--- config.mk ---
export PLATFORM = ihp-sg13g2
export DESIGN_NAME = round_shift_pipe
export DESIGN_NICKNAME = d
export VERILOG_FILES = /design/src/rtl/round_shift_pipe.sv
export SDC_FILE = /design/constraint.sdc
export NUM_CORES = 1
export LEC_CHECK = 0
export BUFFER_PORTS_ARGS = -buffer_cell sg13g2_buf_4
export CELL_PAD_IN_SITES_DETAIL_PLACEMENT = 1
export CELL_PAD_IN_SITES_GLOBAL_PLACEMENT = 1
export CORE_MARGIN = 20
export CORE_UTILIZATION = 40
export CTS_CLUSTER_SIZE = 4
export DETAILED_ROUTE_END_ITERATION = 10
export PLACE_DENSITY = 0.94
export SYNTH_ARGS = -nofsm -noshare
export SYNTH_HDL_FRONTEND = slang
export SYNTH_SLANG_ARGS = --single-unit
--- constraint.sdc ---
create_clock -name clk -period 3.3 [get_ports clk]
set_input_delay 0.165 -clock clk [delete_from_list [all_inputs] [get_ports clk]]
set_output_delay 0.165 -clock clk [all_outputs]
set_load 0.005 [all_outputs]
--- src/rtl/round_shift_pipe.sv ---
// -----------------------------------------------------------------------------
// round_shift_pipe
//
// Two-stage pipelined rounding right-shifter.
//   Stage 1 registers floor((x + inc) / 2^s), where x is in_data extended by two
//   bits (sign- or zero-extended per SIGNED) and inc is picked by the rounding
//   mode (0 floor, 1 half-up, 2 half-even, 3 half-away-from-zero).
//   Stage 2 range-checks that result against OUT_WIDTH and registers it.
//
// Handshake: a beat moves across a port on a clock edge where valid && ready
// are both high. in_ready = !(out_valid && !out_ready), forced high during rst.
// When in_ready is 1 both stages advance together (bubbles included); when it
// is 0 every stage holds, so out_data/out_sat stay stable while stalled.
//
// Optional feature macro: ROUND_SHIFT_SAT_EN
//   defined   : out-of-range results clamp to the OUT_WIDTH max/min, out_sat=1,
//               and sat_count counts delivered saturated beats (sticks at FFFF).
//   undefined : out-of-range results wrap to their low OUT_WIDTH bits,
//               out_sat and sat_count are tied to 0.
//
// Ports:
//   clk        sole clock, rising edge
//   rst        synchronous active-high reset
//   in_valid   input beat present
//   in_ready   block accepts a beat this cycle
//   in_data    value to shift (IN_WIDTH bits)
//   in_shift   right-shift amount (SHIFT_WIDTH bits)
//   in_mode    rounding mode (2 bits)
//   out_valid  output beat present
//   out_ready  downstream accepts the beat
//   out_data   rounded, shifted, range-checked result (OUT_WIDTH bits)
//   out_sat    result was clamped (qualified by out_valid)
//   sat_count  number of saturated beats delivered (16 bits)
// -----------------------------------------------------------------------------
module round_shift_pipe #(
    parameter int IN_WIDTH    = 5,
    parameter int OUT_WIDTH   = 8,
    parameter int SHIFT_WIDTH = 4,
    parameter int SIGNED      = 0
) (
    input  logic                   clk,
    input  logic                   rst,
    input  logic                   in_valid,
    output logic                   in_ready,
    input  logic [IN_WIDTH-1:0]    in_data,
    input  logic [SHIFT_WIDTH-1:0] in_shift,
    input  logic [1:0]             in_mode,
    output logic                   out_valid,
    input  logic                   out_ready,
    output logic [OUT_WIDTH-1:0]   out_data,
    output logic                   out_sat,
    output logic [15:0]            sat_count
);

    // x is IN_WIDTH+2 bits; one extra bit on top keeps x + inc exact
    // (inc can be as large as 2^IN_WIDTH).
    localparam int AW        = IN_WIDTH + 3;
    localparam int MAX_SHIFT = IN_WIDTH + 1;
    // Compare width: room for the stage-1 result and for 2^OUT_WIDTH as a
    // positive signed constant.
    localparam int CW        = ((AW > OUT_WIDTH) ? AW : OUT_WIDTH) + 2;

    localparam logic signed [AW-1:0] ONE_A = AW'(1);

    // ------------------------------------------------------------------
    // Stage 1 combinational: rounding increment and shift
    // ------------------------------------------------------------------
    logic                 fill;
    logic [5:0]           s_eff;
    logic signed [AW-1:0] x_ext;
    logic signed [AW-1:0] pow_s;
    logic signed [AW-1:0] half;
    logic signed [AW-1:0] mask;
    logic signed [AW-1:0] disc;
    logic signed [AW-1:0] inc;
    logic signed [AW-1:0] sum;
    logic signed [AW-1:0] res_d;
    logic                 kept_lsb;
    logic [1:0]           mode_eff;

    always_comb begin
        fill  = (SIGNED != 0) && in_data[IN_WIDTH-1];
        x_ext = {{3{fill}}, in_data};

        // Any shift beyond IN_WIDTH+1 already collapses x to 0 or -1, so
        // clamping the amount keeps the power-of-two inside AW bits.
        if (32'(in_shift) > 32'(MAX_SHIFT)) begin
            s_eff = 6'(MAX_SHIFT);
        end else begin
            s_eff = 6'(in_shift);
        end

        pow_s    = ONE_A << s_eff;
        half     = pow_s >>> 1;
        mask     = pow_s - ONE_A;
        disc     = x_ext & mask;
        // Bit s of x is the LSB of the kept (floor) quotient.
        kept_lsb = |(x_ext & pow_s);

        // Half-away-from-zero equals half-up when nothing can be negative.
        mode_eff = ((in_mode == 2'd3) && (SIGNED == 0)) ? 2'd1 : in_mode;

        inc = '0;
        if (s_eff != 6'd0) begin
            case (mode_eff)
                2'd1:    inc = half;
                2'd2:    inc = ((disc == half) && !kept_lsb) ? half - ONE_A : half;
                2'd3:    inc = x_ext[AW-1] ? half - ONE_A : half;
                default: inc = '0;
            endcase
        end

        sum   = x_ext + inc;
        res_d = sum >>> s_eff;
    end

    // ------------------------------------------------------------------
    // Pipeline registers
    // ------------------------------------------------------------------
    logic                   stage1_valid_q;
    logic signed [AW-1:0]   res_q;
    logic                   out_valid_q;
    logic [OUT_WIDTH-1:0]   out_data_q;
    logic [OUT_WIDTH-1:0]   data_d;

    assign in_ready = rst || !(out_valid_q && !out_ready);

    // ------------------------------------------------------------------
    // Stage 2 combinational: range check
    // ------------------------------------------------------------------
    logic signed [CW-1:0] r_ext;
    logic                 unused_hi;

    assign r_ext     = {{(CW-AW){res_q[AW-1]}}, res_q};
    assign unused_hi = ^r_ext[CW-1:OUT_WIDTH];

`ifdef ROUND_SHIFT_SAT_EN
    localparam logic signed [CW-1:0] ONE_C = CW'(1);
    localparam logic signed [CW-1:0] HI = (SIGNED != 0) ? (ONE_C <<< (OUT_WIDTH-1)) - ONE_C
                                                        : (ONE_C <<< OUT_WIDTH) - ONE_C;
    localparam logic signed [CW-1:0] LO = (SIGNED != 0) ? -(ONE_C <<< (OUT_WIDTH-1))
                                                        : CW'(0);

    logic        sat_d;
    logic        out_sat_q;
    logic [15:0] sat_count_q;

    always_comb begin
        data_d = r_ext[OUT_WIDTH-1:0];
        sat_d  = 1'b0;
        if (r_ext > HI) begin
            data_d = HI[OUT_WIDTH-1:0];
            sat_d  = 1'b1;
        end else if (r_ext < LO) begin
            data_d = LO[OUT_WIDTH-1:0];
            sat_d  = 1'b1;
        end
    end

    always_ff @(posedge clk) begin
        if (rst) begin
            out_sat_q   <= 1'b0;
            sat_count_q <= 16'h0000;
        end else begin
            if (in_ready) begin
                out_sat_q <= sat_d;
            end
            // Count on delivery, not on stage-2 load; stick at all-ones.
            if (out_valid_q && out_ready && out_sat_q && (sat_count_q != 16'hFFFF)) begin
                sat_count_q <= sat_count_q + 16'd1;
            end
        end
    end

    assign out_sat   = out_sat_q;
    assign sat_count = sat_count_q;
`else
    // Out-of-range results simply keep their low OUT_WIDTH bits.
    assign data_d    = r_ext[OUT_WIDTH-1:0];
    assign out_sat   = 1'b0;
    assign sat_count = 16'h0000;
`endif

    always_ff @(posedge clk) begin
        if (rst) begin
            stage1_valid_q <= 1'b0;
            out_valid_q    <= 1'b0;
            out_data_q     <= '0;
        end else if (in_ready) begin
            stage1_valid_q <= in_valid;
            res_q          <= res_d;
            out_valid_q    <= stage1_valid_q;
            out_data_q     <= data_d;
        end
    end

    assign out_valid = out_valid_q;
    assign out_data  = out_data_q;

endmodule

# After elaboration in Yosys (flattened, before gate mapping)
# Index checks and enable logic that the tools add are counted.
# totals
reg_bits	18
inputBits	15
out_inout_bits	27
elab_cells	33
# classes
addsub	3
magnitude_cmp	1
eq_ne	5
shift	2
mux	5
bitwise	3
n_reduce_logical	10
# op_table
op	n
6-bit by 8-bit AND with 8-bit output	2
8-bit two-way mux	2
8-bit one-hot mux with 2 select lines	1
6-bit by 8-bit adder with 8-bit output	1
8-bit by 7-bit equality test with 1-bit output	1
8-bit OR reduction	1
1-bit by 4-bit << shifter with 8-bit output, first input constant	1
8-bit by 4-bit >>> shifter with 8-bit output	1
7-bit by 2-bit subtractor with 8-bit output, second input constant	1
8-bit by 2-bit subtractor with 8-bit output, second input constant	1
2-bit equality test, second input constant	3
6-bit nonzero test	1
4-bit by 3-bit greater-than comparator with 1-bit output, second input constant	1
4-bit two-way mux	1
1-bit logical NOT	3
2-bit by 1-bit equality test with 1-bit output, second input constant	1
1-bit logical AND	2
2-bit two-way mux	1
2-bit AND reduction	1
2-bit OR reduction	1
1-bit logical OR	1
1-bit NOT	1

# Logic depth before layout (Yosys ltp)
# Gate-level depths: netlist of the first run.
# logic_depth
word_depth	12
depth_mapped	10
mapped_depth_nobuf	9

# Least setup slack after synthesis of the first run
# Ideal clock, no wire load.
# synth_timing
path_type	input port to flip-flop
startpoint	input port in_shift[1]
endpoint	register res_q[3] (netlist: data_d[3])
setup_ps	124
t_arrival_ps	1405
t_required_ps	3176
slack_ps	1771
stages	10
path_buffers	1
cell_sequence	buf_8 nor2b_2 a221oi_1 and3_1 a21oi_2 o21ai_1 nand3_1 nand2_2 mux2_1 or4_1
# synth_via
elab_chain_cells	12
elab_cells_between_ends	17
classes_between	3 x add/sub; 1 x order compare; 1 x eq/ne; 2 x shift; 4 x mux; 2 x bitwise; 4 x reduce/logical
# synth_lines
element	line_no	rtl
from (decl)	46	input logic [SHIFT_WIDTH-1:0] in_shift,
4-bit by 3-bit greater-than comparator with 1-bit output	87	if (32'(in_shift) > 32'(MAX_SHIFT)) begin
4-bit two-way mux *	87	
1-bit by 4-bit << shifter with 8-bit output	93	pow_s = ONE_A << s_eff;
8-bit by 2-bit subtractor with 8-bit output / 6-bit by 8-bit AND with 8-bit output (equally long branches)	95, 98	
6-bit by 8-bit AND with 8-bit output / 8-bit OR reduction (equally long branches)	96, 98	
8-bit by 7-bit equality test with 1-bit output / 1-bit logical NOT (equally long branches)	107	2'd2: inc = ((disc == half) && !kept_lsb) ? half - ONE_A : half;
1-bit logical AND	107	
8-bit two-way mux	107	
8-bit one-hot mux with 2 select lines	105	case (mode_eff)
8-bit two-way mux	104	if (s_eff != 6'd0) begin
6-bit by 8-bit adder with 8-bit output	113	sum = x_ext + inc;
8-bit by 4-bit >>> shifter with 8-bit output *	114	res_d = sum >>> s_eff;
to (signal assigned)	191	res_q <= res_d;
to (decl)	121	logic signed [AW-1:0] res_q;
# Every way passes the cells marked *; elsewhere a longest branch is shown, timed or not.
# A chain may end at the register's enable or synchronous reset.

# Worst setup path in the final report of the first run
# layout_timing
startpoint	input port in_shift[0]
endpoint	register res_q[3] (netlist: data_d[3])
# Same word-level chain as after synthesis.

==> results of run 1 <==
per-layer routing:
layer	routed length (µm)	GRT usage (%)	up-vias
Metal4	163	0	0
Metal5	0	0	-
Metal1	-	-	632
Metal3	2080	8.08	34
Metal2	2840	15.8	554
state kept, by name (all words and copies together), names as in the netlist:
| signal | count |
|---|---|
| out_data | 5 |
| out_valid | 1 |
| stage1_valid_q | 1 |
| data_d | 5 |
critical path, stage by stage:
cell and delay [ns]:
buf_4 0.09, buf_1 0.16, nor2_1 0.06, a221oi_1 0.26, nand3_1 0.15, or2_1 0.14
a22oi_1 0.20, nand3_1 0.18, nand2_2 0.11, mux2_1 0.19, or4_1 0.17
path summary, 6_finish.rpt:
path	end	start	slack, ns	cells after the start
setup / recovery	data_d[3]	in_shift[0]	1.49	11
hold / removal	out_valid	rst	0.12	2
setup reg to reg	data_d[1]	out_valid	1.85	8
hold reg to reg	out_valid	stage1_valid_q	0.30	2
power by group:
part           internal [mW]  switching, mW
combinational         0.0276         0.0399
sequential             0.208        0.00293
clock                 0.0334         0.0288
total                  0.269         0.0716
cells by family (layout without fill, tap and decap cells):
kind of cell | Yosys count | in the layout | share of synthesized area (%)
xor+xnor | 3 | 3 | 2.10
buf+inv | 43 | 47 | 14.4
other cells | 2 | 32 | 0.701
compound gates | 39 | 39 | 19.9
mux | 2 | 2 | 1.75
simple gates | 71 | 71 | 32.8
flops | 12 | 12 | 28.4
area by class of cell:
cell class	instances	area, µm²
clock buffers	3	43.5
fillers	380	2390
inverters	18	98.0
multi-input cells	115	1170
flip-flops and latches	12	588
tie cells	32	232
repair buffers	26	341
cells in the mapped netlist:
library cell	count	area, µm²
buf_1	23	167
inv_1	18	98.0
dfrbpq_1	12	588
o21ai_1	12	109
nor2_1	11	79.8
a22oi_1	10	108
a21oi_1	9	81.6
nand2_1	9	65.3
nand3_1	9	81.6
nor3_1	8	72.6
nand4_1	5	54.4
a221oi_1	4	58.1
and2_1	4	36.3
or2_1	4	36.3
nand2b_1	3	27.2
or3_1	3	38.1
or4_1	3	43.5
xnor2_1	3	43.5
a21o_1	2	25.4
a21oi_2	2	29.0
and3_1	2	25.4
and4_1	2	29.0
mux2_1	2	36.3
nand3b_1	2	25.4
nor4_1	2	21.8
buf_2	1	9.07
buf_8	1	23.6
nand2_2	1	10.9
nor2_2	1	10.9
nor2b_1	1	9.07
nor2b_2	1	12.7
tiehi	1	7.26
tielo	1	7.26
cell usage in the layout, fill, tap and decap left out, types with 3 or more instances in the layout:
cell type   n
buf_1       5
dfrbpq_1   12
buf_4      24
nand2b_1    3
nand2_1     9
nand4_1     5
nor3_1      8
a221oi_1    4
inv_1      18
or4_1       3
and2_1      4
tielo      20
a22oi_1    10
a21oi_1     9
nand3_1     9
or3_1       3
tiehi      12
xnor2_1     3
o21ai_1    12
or2_1       4
nor2_1     11
==> results.md, run 1 <==
- Run status: finished clean
- Die span in y: 112 µm
- Fin area: 0.00247 mm²
- Gr usage total: under 10%
- Gr ovfl total: 0
- Setup crit end kind: flop
- DIE AREA: between 0.01 and 0.015 mm²
- Number of global-route vias before repair: 1,251
- Worst vdd ir: around 1500 µV
- Cts repair resizes: 0
- Synth Cell Area: between 0.002 and 0.0025 mm²
- Area of the core: about 0.0049 mm²
- Vias: between 1,000 and 1,500
- Number of diodes: 0
- Vias per Instance: between 5 and 6
- Average routed wire per standard cell: 24.7 µm
- Layout Utilization: 50.9%
- Initial Util: ~43%
- Iter 0 DRT Violations: approximately 90
- DP Wirelength: 4290 µm
- Clock skew: about 0.0042 ns
- CP Launch Type: input port
- H-tree Lvls: 1
- Post-CTS Setup Bufs: 0
- Final WL: 5080 µm
- Die Width: 112 µm
- Root Buffer: buf_4
- Unrepaired setup endpoints after global routing: false
- Setup violators final: 0
- CTS tree: built
- Least-Margin Pin Slew: about 0.36 ns
- DRC Markers: 0
- Clk slew on worst S/H paths: 0.04 ns
- Top Ports: 42
- Cell Count, Final, Fillers Out: roughly 210
- Routability cong.: around 0.51
- Yosys reg bits: 12
- First-pass GRT wire length: a little over 8000 µm
- Port buffer count: 21
- Worst Path Arrival: 1.87 ns
- DRT antenna net count: 0
- Worst hold path type: in -> reg
- Sequential cell area fraction in the yosys report: 28.4%
- Power Total: 340 µW
- Placed cell areas: between 0.002 and 0.0025 mm²
- Post-Place Setup Slack: approximately 1.4 ns
- Synth-to-layout area growth: 19.4%
- Rel. slew slack: a little under nine tenths
- Max-fanout violation count: 0
- Setup TNS: 0 ns
- Syn avg cell area: roughly 12 µm²
- Netlist cell types: 33
- Longest Clk Path Bufs: 2
- Drt first pass iters: 4
- TritonCTS buffer count: 3
- # Taps: 0
- Placement Rows: 18
- Syn. warnings: 1
- FMAX: between 500 and 600 MHz
- Cells after Synth: roughly 170
- Largest net degree at the start of global routing: 9
- Antenna violations before repair: 0
- Worst skew pair latency: between 0.15 and 0.2 ns
- CP required: 3.35 ns
- Min cycle time layout: around 1.8 ns
- Slew Limit Fails: 0
- Final Hold Fails: 0
- Clock Sinks: 12
- Final period util: around 55%
- Leakage power total: between 100 and 150 nW
- CP max FO: 8
- Setup WS post-layout: ~1.5 ns
- Final nets: between 200 and 250
- WS Path Type: in -> reg
- Number of max-cap violations: 0
- Share of cells above drive strength 1: 14.1%
- Cell Pwr Density: roughly 140 mW/mm²
- Hold-fix buffers, CTS: 0
- Hold Slack: roughly 0.12 ns
- Dpl cells: between 200 and 250
No activity file was read; power rests on OpenSTA's default activity.
==> run 2: changes to the inputs <==
- CORE_UTILIZATION: 40 -> 37
- PLACE_DENSITY: 0.94 -> 0.88
- clock period: 3.3 -> 1.8 ns (I/O delays scaled with it)
==> run 2 against run 1 <==
Against the previous run: routed wire length down 2.5%; clock power up 80%; register-to-register slack lost 1.3 ns; power up 83%; largest power group unchanged; critical endpoint unchanged; via count shrank 2.5%; non-clock buffer count grew 3; utilization decreased by 4.1 points; flip-flop and latch count is the same.
==> results.md, run 2 (synthesized netlist as in run 1, its figures left out) <==
- Commonest cells after routing, fill and taps aside: buf_4, tielo, inv_1
- Buffers & Inverters on Critical Path: 2
- Vias per Instance: 5.69
- Top Ports: 42
- CP required: approximately 1.9 ns
- Final period util: between 80 and 90%
- Largest net degree at the start of global routing: 9
- Crit path max-delay family: simple AND/OR/NAND/NOR gates
- Post-Place Setup Slack: ~0.066 ns
- Layout Utilization: a little under half
- DRT antenna net count: 0
- TritonCTS buffer count: 3
- Vias: ~1,200
- Min cycle time layout: 1.57 ns
- Clock skew: about 0.00066 ns
- Worst Path Arrival: between 1.5 and 2 ns
- Die span in y: approximately 110 µm
- CTS tree: built
- # Taps: 0
- DRC Markers: 0
- Setup violators final: 0
- Root Buffer: buf_4
- Antenna violations before repair: 0
- Initial Util: between 30% and 40%
- Slowest Stage Delay on Critical Path: around 0.2 ns
- DIE AREA: 0.0132 mm²
- Setup TNS: 0 ns
- Cts repair resizes: 0
- Post-CTS Setup Bufs: 0
- Setup crit end kind: flop
- CP Launch Type: input port
- Gr usage total: roughly 5.4%
- Max-fanout violation count: 0
- Die Width: around 110 µm
- Leakage power total: between 150 and 200 nW
- Gr ovfl total: 0
- Routability cong.: around 0.51
- CP max stage cell: or4_1
- Most common cell after layout, fill and taps aside: buf_4
- Final Hold Fails: 0
- First-pass GRT wire length: ~8000 µm
- H-tree Lvls: 1
- FMAX: 637 MHz
- Least-Margin Pin Slew: roughly 0.35 ns
- Synth-to-layout area growth: 20.5%
- DP Wirelength: 4210 µm
- Rel. slew slack: between 80% and 90%
- Setup WS post-layout: around 0.23 ns
- Iter 0 DRT Violations: between 40 and 50
- Worst hold path type: in -> reg
- Number of global-route vias before repair: about 1,300
- Final WL: approximately 5000 µm
- Run status: finished clean
- Cell chain of the critical path: buf_4 > buf_1 > or4_1 > nand3_1 > and3_1 > a21oi_2 > o21ai_1 > nand3_1 > nand2_2 > mux2_1 > or4_1
- Drt first pass iters: 4
- Worst vdd ir: about 3000 µV
- Cell Pwr Density: ~250 mW/mm²
- Placement Rows: 19
- Final nets: around 230
- Hold-fix buffers, CTS: 0
- CP max FO: 8
- Port buffer count: 21
- WS Path Type: in -> reg
- Number of max-cap violations: 0
- Number of diodes: 0
- Slew Limit Fails: 0
- Clk slew on worst S/H paths: 0.04 ns
- Unrepaired setup endpoints after global routing: false
- Average routed wire per standard cell: between 20 and 25 µm
- Worst skew pair latency: about 0.17 ns
- Filler Cells Inserted: 421
- Clock Sinks: 12
- Longest Clk Path Bufs: 2
- Area of the core: 0.00534 mm²
- Share of cells above drive strength 1: about 14%
run 2: changes by cell type in the layout (fill, tap and decap cells not counted):
cell | previous run | this run
buf_1 | 5 | 8
run 2: path summary, 6_finish.rpt:
check | from | endpoint | slack [ns] | cells past startpoint
max | in_shift[1] | data_d[3] | 0.23 | 11
min | rst | out_valid | 0.05 | 2
max reg2reg | out_valid | data_d[2] | 0.53 | 7
min reg2reg | stage1_valid_q | out_valid | 0.29 | 2
run 2: power breakdown:
part           switching, mW  total [mW]  internal (mW)
logic                 0.0722       0.124         0.0517
clock network         0.0504       0.112         0.0612
registers            0.00531       0.386          0.381
run 2: worst register-to-register path: stages, from the launching register on:
cell and delay [ns]:
dfrbpq_1 0.18, nand2b_1 0.08, nor2b_1 0.17, buf_1 0.18
nand3b_1 0.24, nor2_1 0.11, o21ai_1 0.07, o21ai_1 0.10
run 2: layer usage:
metal	routed length, µm	GRT usage (%)	share of wire, %	up-vias
Metal4	41	0	0.83	0
Metal2	2620	13.3	53	543
Metal5	0	0	0	-
Metal1	-	-	-	637
Metal3	2290	8.74	46	10
run 2: through the flow:
stage                     hold WS (ns)  instances  cell area [µm²]  power [mW]
after floorplan                  0.143        202             2290       0.468
after CTS                       0.0501        209             2500       0.624
final                           0.0538        209             2500       0.622
after detailed placement         0.232        206             2450       0.511
after global routing            0.0473        209             2500       0.654
after global placement           0.226        206             2450       0.509
run 2: layout make-up:
| class | count | area [µm²] | area share (%) |
|---|---|---|---|
| clock buffers | 3 | 43.5 | 1.74 |
| repair buffers | 29 | 363 | 14.5 |
| flip-flops and latches | 12 | 588 | 23.5 |
| tie cells | 32 | 232 | 9.30 |
| inverters | 18 | 98.0 | 3.92 |
| multi-input cells | 115 | 1170 | 46.9 |
==> run 3: changes to the inputs <==
- CORE_ASPECT_RATIO: not set -> 1.5
- CORE_UTILIZATION: 37 -> 34
- PLACE_DENSITY: 0.88 -> 0.85
- RECOVER_POWER: not set -> 100
- clock period: 1.8 -> 1.4 ns (I/O delays scaled with it)
==> run 3 against run 2 <==
Against the previous run: the flow now finishes with violations (negative setup slack); power up 38%; count of clock-buffer cells in the layout unchanged; cell area grew 22%; worst hold slack worse by 0.030 ns; critical path type unchanged; largest cell class unchanged; largest power group unchanged.
==> results.md, run 3 (synthesized netlist as in run 1, its figures left out) <==
- Run status: complete, but fails checks
- Failing checks: negative setup slack
- Most common cell after layout, fill and taps aside: buf_1
- Number of max-cap violations: 0
- Worst skew pair latency: roughly 0.18 ns
- First-pass GRT wire length: approximately 9300 µm
- Worst vdd ir: between 1000 and 1500 µV
- Setup crit end kind: flop
- Slew Limit Fails: 0
- WS Path Type: in -> reg
- Share of cells above drive strength 1: approximately 17%
- Vias per Instance: between 5 and 6
- Clk slew on worst S/H paths: around 0.04 ns
- CP required: about 1.5 ns
- Cell Count, Final, Fillers Out: between 200 and 300
- Dpl cells: 249
- FMAX: ~680 MHz
- Vias: 1,489
- Largest net degree at the start of global routing: 8
- Average routed wire per standard cell: between 20 and 25 µm
- Max-fanout violation count: 0
- Longest Clk Path Bufs: 2
- Setup violators final: 5
- CTS tree: built
- Worst Reg2Reg Path Length in Cells: 7
- Antenna violations before repair: 0
- Number of diodes: 0
- Hold path cells: 2
- Number of global-route vias before repair: 1,435
- Cell Pwr Density: approximately 280 mW/mm²
- Top Ports: between 40 and 50
- Power Total: between 800 and 900 µW
- H-tree Lvls: 1
- DRC Markers: 0
- CP max FO: 6
- RR Endpoint: data_d[1]
- Final WL: 6260 µm
- Clock skew: around 0.0011 ns
- Gr ovfl total: 0
- Commonest cells after routing, fill and taps aside: buf_1, tielo, inv_1
- CP Launch Type: input port
- DRT antenna net count: 0
- Setup WS post-layout: -0.0753 ns
- Placement Rows: 24
- Worst Path Arrival: 1.53 ns
- Layout Utilization: 53.0%
- Worst R2R Start: out_valid
- Iter 0 DRT Violations: ~120
- Synth-to-layout area growth: 47.1%
- Final nets: approximately 280
- Drt first pass iters: 4
- DIE AREA: about 0.014 mm²
- Final Hold Fails: 0
- Worst hold path type: in -> reg
- Rel. slew slack: 85.3%
- DP Wirelength: around 5100 µm
- Leakage power total: approximately 150 nW
- Gr usage total: 6.16%
- Initial Util: between 30% and 40%
- Least-Margin Pin Slew: between 0.3 and 0.4 ns
- Reg2reg setup slack: about 0.19 ns
- Port buffer count: 21
- Die span in y: between 100 and 150 µm
- Root Buffer: buf_4
- Hold Slack: roughly 0.023 ns
- Die Width: ~100 µm
- Clock Sinks: 12
- Hold Crit Start: rst
- TritonCTS buffer count: 3
- Routability cong.: about 0.50
- Worst Hold End: out_valid
- Area of the core: 0.00575 mm²
- # Taps: 0
- Final period util: 105%
- Unrepaired setup endpoints after global routing: true
- Min cycle time layout: approximately 1.5 ns
[run 3: timing repair]
item                                    4_1_cts  5_1_grt
pin swaps                                    13       17
setup buffers                                 6        4
endpoints found under the setup margin        4        5
hold buffers                                  0        0
hold endpoints to repair                      0        0
cloned                                        0        0
resized for setup                             8       12
[run 3: per-layer routing]
layer | part of all wire, % | wire (µm) | vias up | global-route usage (%)
Metal1 | - | - | 747 | -
Metal2 | 64 | 4020 | 704 | 20.0
Metal3 | 32 | 2020 | 38 | 6.68
Metal4 | 3.5 | 217 | 0 | 0
Metal5 | 0 | 0 | - | 0
[run 3: how the worst max path moves through the flow]
stage                            from        end  slack [ns]
after floorplan           in_shift[1]  data_d[3]       -0.03
after global placement    in_shift[0]  data_d[3]       -0.15
after detailed placement  in_shift[0]  data_d[0]       -0.23
after CTS                 in_shift[1]  data_d[3]       0.004
after global routing      in_shift[1]  data_d[0]       -0.17
final                     in_shift[1]  data_d[0]       -0.08
[run 3: final cells by class]
type,count,area [µm²]
clock buffer,3,43.5
fill,455,2700
inverter,18,99.8
multi-input combinational,115,1220
sequential,12,588
tie,32,232
timing repair buffer,82,867
[run 3: where the power goes]
part / total, mW / internal (mW) / switching (mW)
combinational: 0.212 / 0.101 / 0.111
clock: 0.152 / 0.0789 / 0.0733
sequential: 0.496 / 0.489 / 0.00706
[run 3: worst max-delay path, stage by stage]
cell and delay (ns):
buf_16 0.06, and2_1 0.07, a221oi_1 0.21, buf_1 0.12, or3_1 0.14, a21oi_2 0.09, o21ai_1 0.16, buf_2 0.14
buf_1 0.08, and4_1 0.16, nor3_2 0.04, a221oi_1 0.13, o21ai_1 0.07
[run 3: stage by stage]
step	setup slack, ns	cell area, µm²	setup TNS (ns)
floorplan	-0.0341	2290	-0.0341
global placement	-0.153	2790	-0.679
detailed placement	-0.233	2790	-1.08
CTS	0.00391	2920	0
global route	-0.173	3050	-0.808
finish	-0.0753	3050	-0.285
